File: config.mk
export PLATFORM = asap7
export DESIGN_NAME = adder_share_arbiter
export DESIGN_NICKNAME = d
export VERILOG_FILES = /design/src/rtl/adder_share_arbiter.sv
export SDC_FILE = /design/constraint.sdc
export NUM_CORES = 1
export LEC_CHECK = 0
export ABC_AREA = 1
export BUFFER_PORTS_ARGS = -buffer_cell BUFx2_ASAP7_75t_R
export CAP_MARGIN = 0
export CORE_MARGIN = 1.5
export CORE_UTILIZATION = 36
export CORNER = BC
export DETAILED_ROUTE_END_ITERATION = 10
export PLACE_DENSITY_LB_ADDON = 0.1
export SETUP_SLACK_MARGIN = 20.0
export SLEW_MARGIN = 20
export SYNTH_ARGS = -nofsm -noshare
export SYNTH_HDL_FRONTEND = slang
export SYNTH_HIERARCHICAL = 1
export SYNTH_MINIMUM_KEEP_SIZE = 0
export SYNTH_SLANG_ARGS = --single-unit
export TNS_END_PERCENT = 5
File: constraint.sdc
# times in ps, capacitances in fF
create_clock -name clk -period 620 [get_ports clk]
set_input_delay 62 -clock clk [delete_from_list [all_inputs] [get_ports clk]]
set_output_delay 62 -clock clk [all_outputs]
set_load 0.5 [all_outputs]
File: src/rtl/adder_share_arbiter.sv
// Round-robin arbiter sharing one Kogge-Stone adder among N_REQ requesters.
// Results land in a single registered response slot with 1-cycle latency.
module ks_add #(
    parameter int WIDTH = 16
) (
    input  logic [WIDTH-1:0] a,
    input  logic [WIDTH-1:0] b,
    output logic [WIDTH-1:0] sum,
    output logic             cout
);
    localparam int LV = $clog2(WIDTH);

    logic [WIDTH-1:0] g, p, gn, pn;

    // Each level doubles the span of the group generate/propagate terms.
    always_comb begin
        g  = a & b;
        p  = a ^ b;
        gn = g;
        pn = p;
        for (int l = 0; l < LV; l++) begin
            gn = g;
            pn = p;
            for (int i = (1 << l); i < WIDTH; i++) begin
                gn[i] = g[i] | (p[i] & g[i-(1<<l)]);
                pn[i] = p[i] & p[i-(1<<l)];
            end
            g = gn;
            p = pn;
        end
        sum  = (a ^ b) ^ {g[WIDTH-2:0], 1'b0};
        cout = g[WIDTH-1];
    end
endmodule

module adder_share_arbiter #(
    parameter int N_REQ = 4,
    parameter int ID_W  = 2,
    parameter int WIDTH = 16
) (
    input  logic                   clk,
    input  logic                   rst_n,
    input  logic [N_REQ-1:0]       req_valid,
    output logic [N_REQ-1:0]       req_ready,
    input  logic [N_REQ*WIDTH-1:0] req_a,
    input  logic [N_REQ*WIDTH-1:0] req_b,
    output logic                   rsp_valid,
    input  logic                   rsp_ready,
    output logic [WIDTH-1:0]       rsp_sum,
    output logic                   rsp_cout,
    output logic [ID_W-1:0]        rsp_id,
    output logic [15:0]            ops_done
);
    localparam int PW = ID_W + 1;

    logic [ID_W-1:0]  rr_ptr, win;
    logic [PW-1:0]    idx;
    logic             any_valid, accept, xfer;
    logic [WIDTH-1:0] op_a, op_b, add_sum;
    logic             add_cout;

    // Scan from rr_ptr upward, wrapping at N_REQ; first valid index wins.
    always_comb begin
        win       = '0;
        any_valid = 1'b0;
        idx       = '0;
        for (int k = 0; k < N_REQ; k++) begin
            idx = {1'b0, rr_ptr} + PW'(k);
            if (idx >= PW'(N_REQ))
                idx = idx - PW'(N_REQ);
            if (!any_valid && req_valid[idx[ID_W-1:0]]) begin
                any_valid = 1'b1;
                win       = idx[ID_W-1:0];
            end
        end
    end

    assign accept    = ~rsp_valid | rsp_ready;
    assign xfer      = rst_n & accept & any_valid;
    assign req_ready = xfer ? (N_REQ'(1) << win) : '0;

    assign op_a = req_a[win*WIDTH +: WIDTH];
    assign op_b = req_b[win*WIDTH +: WIDTH];

    ks_add #(.WIDTH(WIDTH)) u_add (
        .a    (op_a),
        .b    (op_b),
        .sum  (add_sum),
        .cout (add_cout)
    );

    always_ff @(posedge clk) begin
        if (!rst_n) begin
            rsp_valid <= 1'b0;
            rsp_sum   <= '0;
            rsp_cout  <= 1'b0;
            rsp_id    <= '0;
            rr_ptr    <= '0;
            ops_done  <= '0;
        end else if (xfer) begin
            rsp_valid <= 1'b1;
            rsp_sum   <= add_sum;
            rsp_cout  <= add_cout;
            rsp_id    <= win;
            rr_ptr    <= (win == ID_W'(N_REQ - 1)) ? '0 : win + 1'b1;
            ops_done  <= ops_done + 16'd1;
        end else if (rsp_ready) begin
            // Drained with nothing to refill: payload keeps its last value.
            rsp_valid <= 1'b0;
        end
    end
endmodule

==> impl_metrics.ini, run 1 <==
[power_and_ir_drop]
ir_drop_uv = 4260
internal_power_mw = 0.804
seq_power_share_pct = 8.2
swShare_pct = 53.0
p_comb_share_pct = 86.5
power_leakage_nw = 58.9
clkPwrFrac_pct = 5.2
power.density_nw_per_um2 = 17400
switching_power_mw = 0.906

[route]
drt_iter0_drc = 76
firstDrtPassIters = 4
vias = 6731
wl_m4_um = 176
wl_m3_um = 853
via_per_inst = 6.18
drc = 0
ant_nets = 0
wl_m2_um = 874
routed_wl_um = 2060
post_drt_wl_per_cell_um = 1.89

[synthesis]
synth_seq_area_share_pct = 13.0
synth_area_sq_um = 85.0
ys_seq_elements = 38
synthTopCellsByArea = AOI21x1 13%, DFFHQNx1 13%, OAI21x1 13%
syn_inst = 831
synth.avg_cell_area_sq_um = 0.102
synth_fp_nets = 967
async_flop_share_pct = 0
synth_ff_type = DFFHQNx1
synth_cell_types = 31
synth_top_area_share_pct = 13.2
yosysTopAreaCell = AOI21x1
yosysWarnings = 33

[grt]
grt_util_all_layers_pct = 7.27
grt_pass1_vias = 6470
grt_pass1_wl_um = 3230
grt_overflow_total = 0
grt_max_degree = 98

[job]
max-cap-violations = 0

[floorplanning]
ios = 175
row_count = 56
core_sq_um = 232
fp.dieW_um = 18.4
initial_core_util_pct = 36.7
dieArea_sq_um = 337
fp.dieH_um = 18.4

[clock_tree]
cts-root-buf = BUFx4
postCtsSetupBuffers = 0
cts_tree = done
h-tree-depth = 2
post_cts_resized = 0
cts_buffers = 5
clock_latency_ps = 43
cts.path.max_buffers = 2
hold_buffers = 0
cts_sinks = 38
clk_pin_slew_ps = 20

[timing]
fin_crit_sh_pct = 85.8
clock.fmax_ghz = 1.88
worstMarginPinSlew_ps = 279
rsz0062_at_grt = false
finalSetupViolCount = 0
fin_setup_tns_ps = 0
relSlewSlack_pct = 12.7
maxSlewViolCount = 0
final_hold_viol_count = 0
min_period_ps = 532
clock_skew_ps = 3.43

[critical_path]
worstPathMaxFanout = 97
crit_required_ps = 655
start_kind = flip-flop
cp-end-kind = flip-flop
path_class = reg2reg
worstPathArrival_ps = 566

[status]
status = completed

[cells_and_area]
drive_gt1_share_pct = 28.4
final_common_cell = BUFx2
nets = 1112
mostFrequentLayoutCells = 174 x BUFx2, 169 x INVx1, 99 x NOR2x1
final_cell_count_no_fill = 1089
fillers = 1397
antenna_cells = 0
area_growth_pct = 15.7

[hold_path]
hp-class = in2reg

[placement]
port_buffers = 174
dp.cells = 1081
gp_congestion = 0.545
dp_hpwl_um = 1760
[per-layer routing]
metal	GRT usage, %	vias up	share of wire (%)
M1	-	2882	-
M2	16.7	3438	42
M3	12.7	300	41
M4	3.06	109	8.6
M5	3.37	2	7.5
M6	0	0	0
M7	0	-	0
[worst max-delay path, stage by stage (launching register included)]
cell and delay, ps:
DFFHQNx1 75, INVx1 36, NAND2x1 11, NAND2x1 14
NAND2x1 16, NAND3x1 23, NAND2x2 12, BUFx6f 26
AND3x1 42, OAI21x1 10, NAND2x1 13, NAND2x1 15
INVx1 11, FAx1 31, NOR2x1 23, AOI21x1 19
NOR2x1 12, OAI21x1 11, XOR2x2 25, AO21x1 13
[power by group through the flow]
stage               sequential (mW)  combinational, mW  clock [mW]
finish                        0.141               1.48      0.0893
global route                  0.142               1.55      0.0931
CTS                           0.141               1.48      0.0907
detailed placement            0.145               1.48           0
global placement              0.145               1.48           0
floorplan                     0.142               1.36           0
[state kept, by name (all words and copies together), names as in the netlist]
register / flops
ops_done: 16
rsp_sum: 16
rr_ptr: 2
rsp_id: 2
rsp_cout: 1
rsp_valid: 1
[cells by family after synthesis]
family                   after synthesis  synth area share, %
AND/OR/NAND/NOR                      301                 33.2
buffers and inverters                214                 14.3
XOR/XNOR                              44                 8.32
AO/OA/AOI/OAI                        232                 30.7
flip-flops                            38                 13.0
adder cells (fa/ha/maj)                2                0.395
[synthesized netlist by cell type, drive strengths merged (14+ instances only)]
master / count
INV: 171
XNOR2: 15
DFFHQN: 38
AOI21: 96
AO21: 31
AND2: 14
XOR2: 29
NOR2: 103
BUF: 43
OAI21: 93
AND3: 54
NAND2: 109
[through the flow]
stage	hold slack [ps]	setup slack (ps)	cell area, sq um	util, %	power (mW)
final	40.3	88.2	98.4	42.4	1.71
after detailed placement	41.4	125	97.1	41.9	1.63
after floorplan	39.2	217	85.0	-	1.50
after global routing	39.0	78.9	98.4	42.4	1.78
after CTS	39.0	126	98.4	42.4	1.71
after global placement	41.1	128	97.1	41.9	1.62
[cell type report]
type                       count  area (sq um)  area share, %
multi-input combinational    579          61.8           62.8
timing repair buffer         181          13.4           13.6
sequential                    38          11.1           11.3
inverter                     171          7.52           7.65
tap                          112          3.27           3.32
clock buffer                   8          1.30           1.32
[path summary, 6_finish.rpt]
kind,startpoint,to,slack (ps),cells past startpoint
max,rr_ptr[0],rsp_sum[12],88,19
min,rsp_ready,rsp_valid,40,3
max reg2reg,rr_ptr[0],rsp_sum[12],88,19
min reg2reg,rsp_id[0],rsp_id[0],42,1
Power figures use the tool's default switching activity.
==> inputs of run 2 (changes only) <==
--- a/config.mk
+++ b/config.mk
@@ -9,7 +9,7 @@
 export BUFFER_PORTS_ARGS = -buffer_cell BUFx2_ASAP7_75t_R
 export CAP_MARGIN = 0
 export CORE_MARGIN = 1.5
-export CORE_UTILIZATION = 36
+export CORE_UTILIZATION = 60
 export CORNER = BC
 export DETAILED_ROUTE_END_ITERATION = 10
 export PLACE_DENSITY_LB_ADDON = 0.1
==> run 2 against run 1 <==
Against the previous run: utilization is 28 points higher; final cell count is 2.5% lower; global-route usage is 2.6 points higher; clock-buffer cell count is 2 lower; combinational power hardly changed; worst setup slack worse by 0.94 ps; register-to-register slack hardly changed; largest cell class unchanged.
==> impl_metrics.ini, run 2 (same netlist as run 1, synthesis figures left out) <==
[job]
max-cap-violations = 0

[route]
routed_wl_um = 1820
drt_iter0_drc = 172
firstDrtPassIters = 2
drc = 0
ant_nets = 0
vias = 6792
post_drt_wl_per_cell_um = 1.71
via_per_inst = 6.40

[timing]
clock.fmax_ghz = 1.88
final_hold_viol_count = 0
min_period_ps = 533
relSlewSlack_pct = 26.5
fin_crit_sh_pct = 85.9
fin_setup_tns_ps = 0
worstMarginPinSlew_ps = 235
finalSetupViolCount = 0
rsz0062_at_grt = false
clock_skew_ps = 3.57
maxSlewViolCount = 0

[floorplanning]
fp.dieH_um = 14.9
initial_core_util_pct = 61.6
fp.dieW_um = 14.9
row_count = 43
core_sq_um = 138
ios = 175
dieArea_sq_um = 222

[critical_path]
r2r_cells = 21
r2r_start = rr_ptr[0]
critPathBufInv = 3
path_class = reg2reg
cp-end-kind = flip-flop
crit_top_cell = NAND2x1
slowest_stage = NAND2x2
r2r_end = rsp_sum[12]
crit_family = simple AND/OR/NAND/NOR gates
worstPathArrival_ps = 567
start_kind = flip-flop
crit_chain = INVx1 > NAND2x1 > NAND2x1 > NAND2x1 > NAND2x2 > INVx1 > NAND2x1 > NAND2x2 > NAND2x2 > NOR2x1 > OAI21x1 > NAND2x1 > NAND2x1 > INVx1 > FAx1 > NOR2x1 > AOI21x1 > NOR2x1 > OAI21x1 > XOR2x2 > AO21x1
r2r_slack_ps = 87
critPathMaxStageDelay_ps = 80
worstPathMaxFanout = 33
crit_required_ps = 654

[clock_tree]
clk_pin_slew_ps = 19
cts-root-buf = BUFx4
clock_latency_ps = 43
h-tree-depth = 2
cts_buffers = 5
cts.path.max_buffers = 2
hold_buffers = 0
cts_sinks = 38
postCtsSetupBuffers = 0
cts_tree = done
post_cts_resized = 0

[hold_path]
hp-class = reg2reg
worstHoldStart = rsp_id[0]
hold_depth = 1
whs_endpoint = rsp_id[0]

[grt]
grt_util_all_layers_pct = 9.85
grt_pass1_wl_um = 2930
grt_pass1_vias = 6298
grt_max_degree = 98
grt_overflow_total = 0

[power_and_ir_drop]
internal_power_mw = 0.760
swShare_pct = 54.1
ir_drop_uv = 6610
power.density_nw_per_um2 = 17100
power_leakage_nw = 58.3
switching_power_mw = 0.897
clkPwrFrac_pct = 3.4
seq_power_share_pct = 8.5
p_comb_share_pct = 88.1

[cells_and_area]
reg.largest.list = ops_done: 16 flops, rsp_sum: 16 flops
antenna_cells = 0
drive_gt1_share_pct = 28.3
post-route-util_pct = 70.3
mostFrequentLayoutCells = 174 x BUFx2, 169 x INVx1, 99 x NOR2x1
nets = 1112
final_common_cell = BUFx2
area_growth_pct = 14.1

[status]
status = completed

[placement]
dp_hpwl_um = 1560
port_buffers = 174
gp_congestion = 0.558
run 2: cell count changes in the layout (fill, tap and decap cells not counted), sizes merged:
| cell | before | now |
|---|---|---|
| BUF | 189 | 187 |
| INV | 171 | 172 |
run 2: how the worst max path moves through the flow:
stage               depth (start not counted)       from          end  slack [ps]
floorplan                                  22  rr_ptr[0]  rsp_sum[12]         217
CTS                                        21  rr_ptr[0]  rsp_sum[12]          89
global placement                           21  rr_ptr[0]  rsp_sum[12]          95
global route                               21  rr_ptr[0]  rsp_sum[12]          61
finish                                     21  rr_ptr[0]  rsp_sum[12]          87
detailed placement                         21  rr_ptr[0]  rsp_sum[12]          88
run 2: cell type report:
class,count,area (sq um)
timing repair buffer,181,13.4
sequential,38,11.1
multi-input combinational,579,61.8
clock inverter,1,0.0729
inverter,171,7.52
clock buffer,6,0.627
fill,893,40.9
tap,86,2.51
run 2: stage by stage:
step	power (mW)	std cells	hold slack, ps	setup WS (ps)	cell area, sq um
after global routing	1.73	1062	41.4	61.3	97.0
after floorplan	1.50	831	39.2	217	85.0
after CTS	1.66	1062	41.0	89.5	97.0
after global placement	1.60	1055	40.8	94.7	96.3
after detailed placement	1.61	1055	40.6	87.9	96.3
final	1.66	1062	40.9	87.3	97.0
run 2: power by group through the flow:
stage                     Clock, mW  Sequential [mW]  Combinational, mW
final                        0.0555            0.141               1.46
after global routing         0.0588            0.142               1.53
after detailed placement          0            0.145               1.46
after floorplan                   0            0.142               1.36
after CTS                    0.0564            0.141               1.46
after global placement            0            0.145               1.45
run 2: routing by layer:
metal  vias to the layer above  routed length [um]  GRT usage [%]
M3                         390                 777           17.5
M1                        2881                   -              -
M7                           -                   0              0
M2                        3413                 649           20.9
M6                           0                   0              0
M5                           0                 151           5.17
M4                         108                 240           4.97
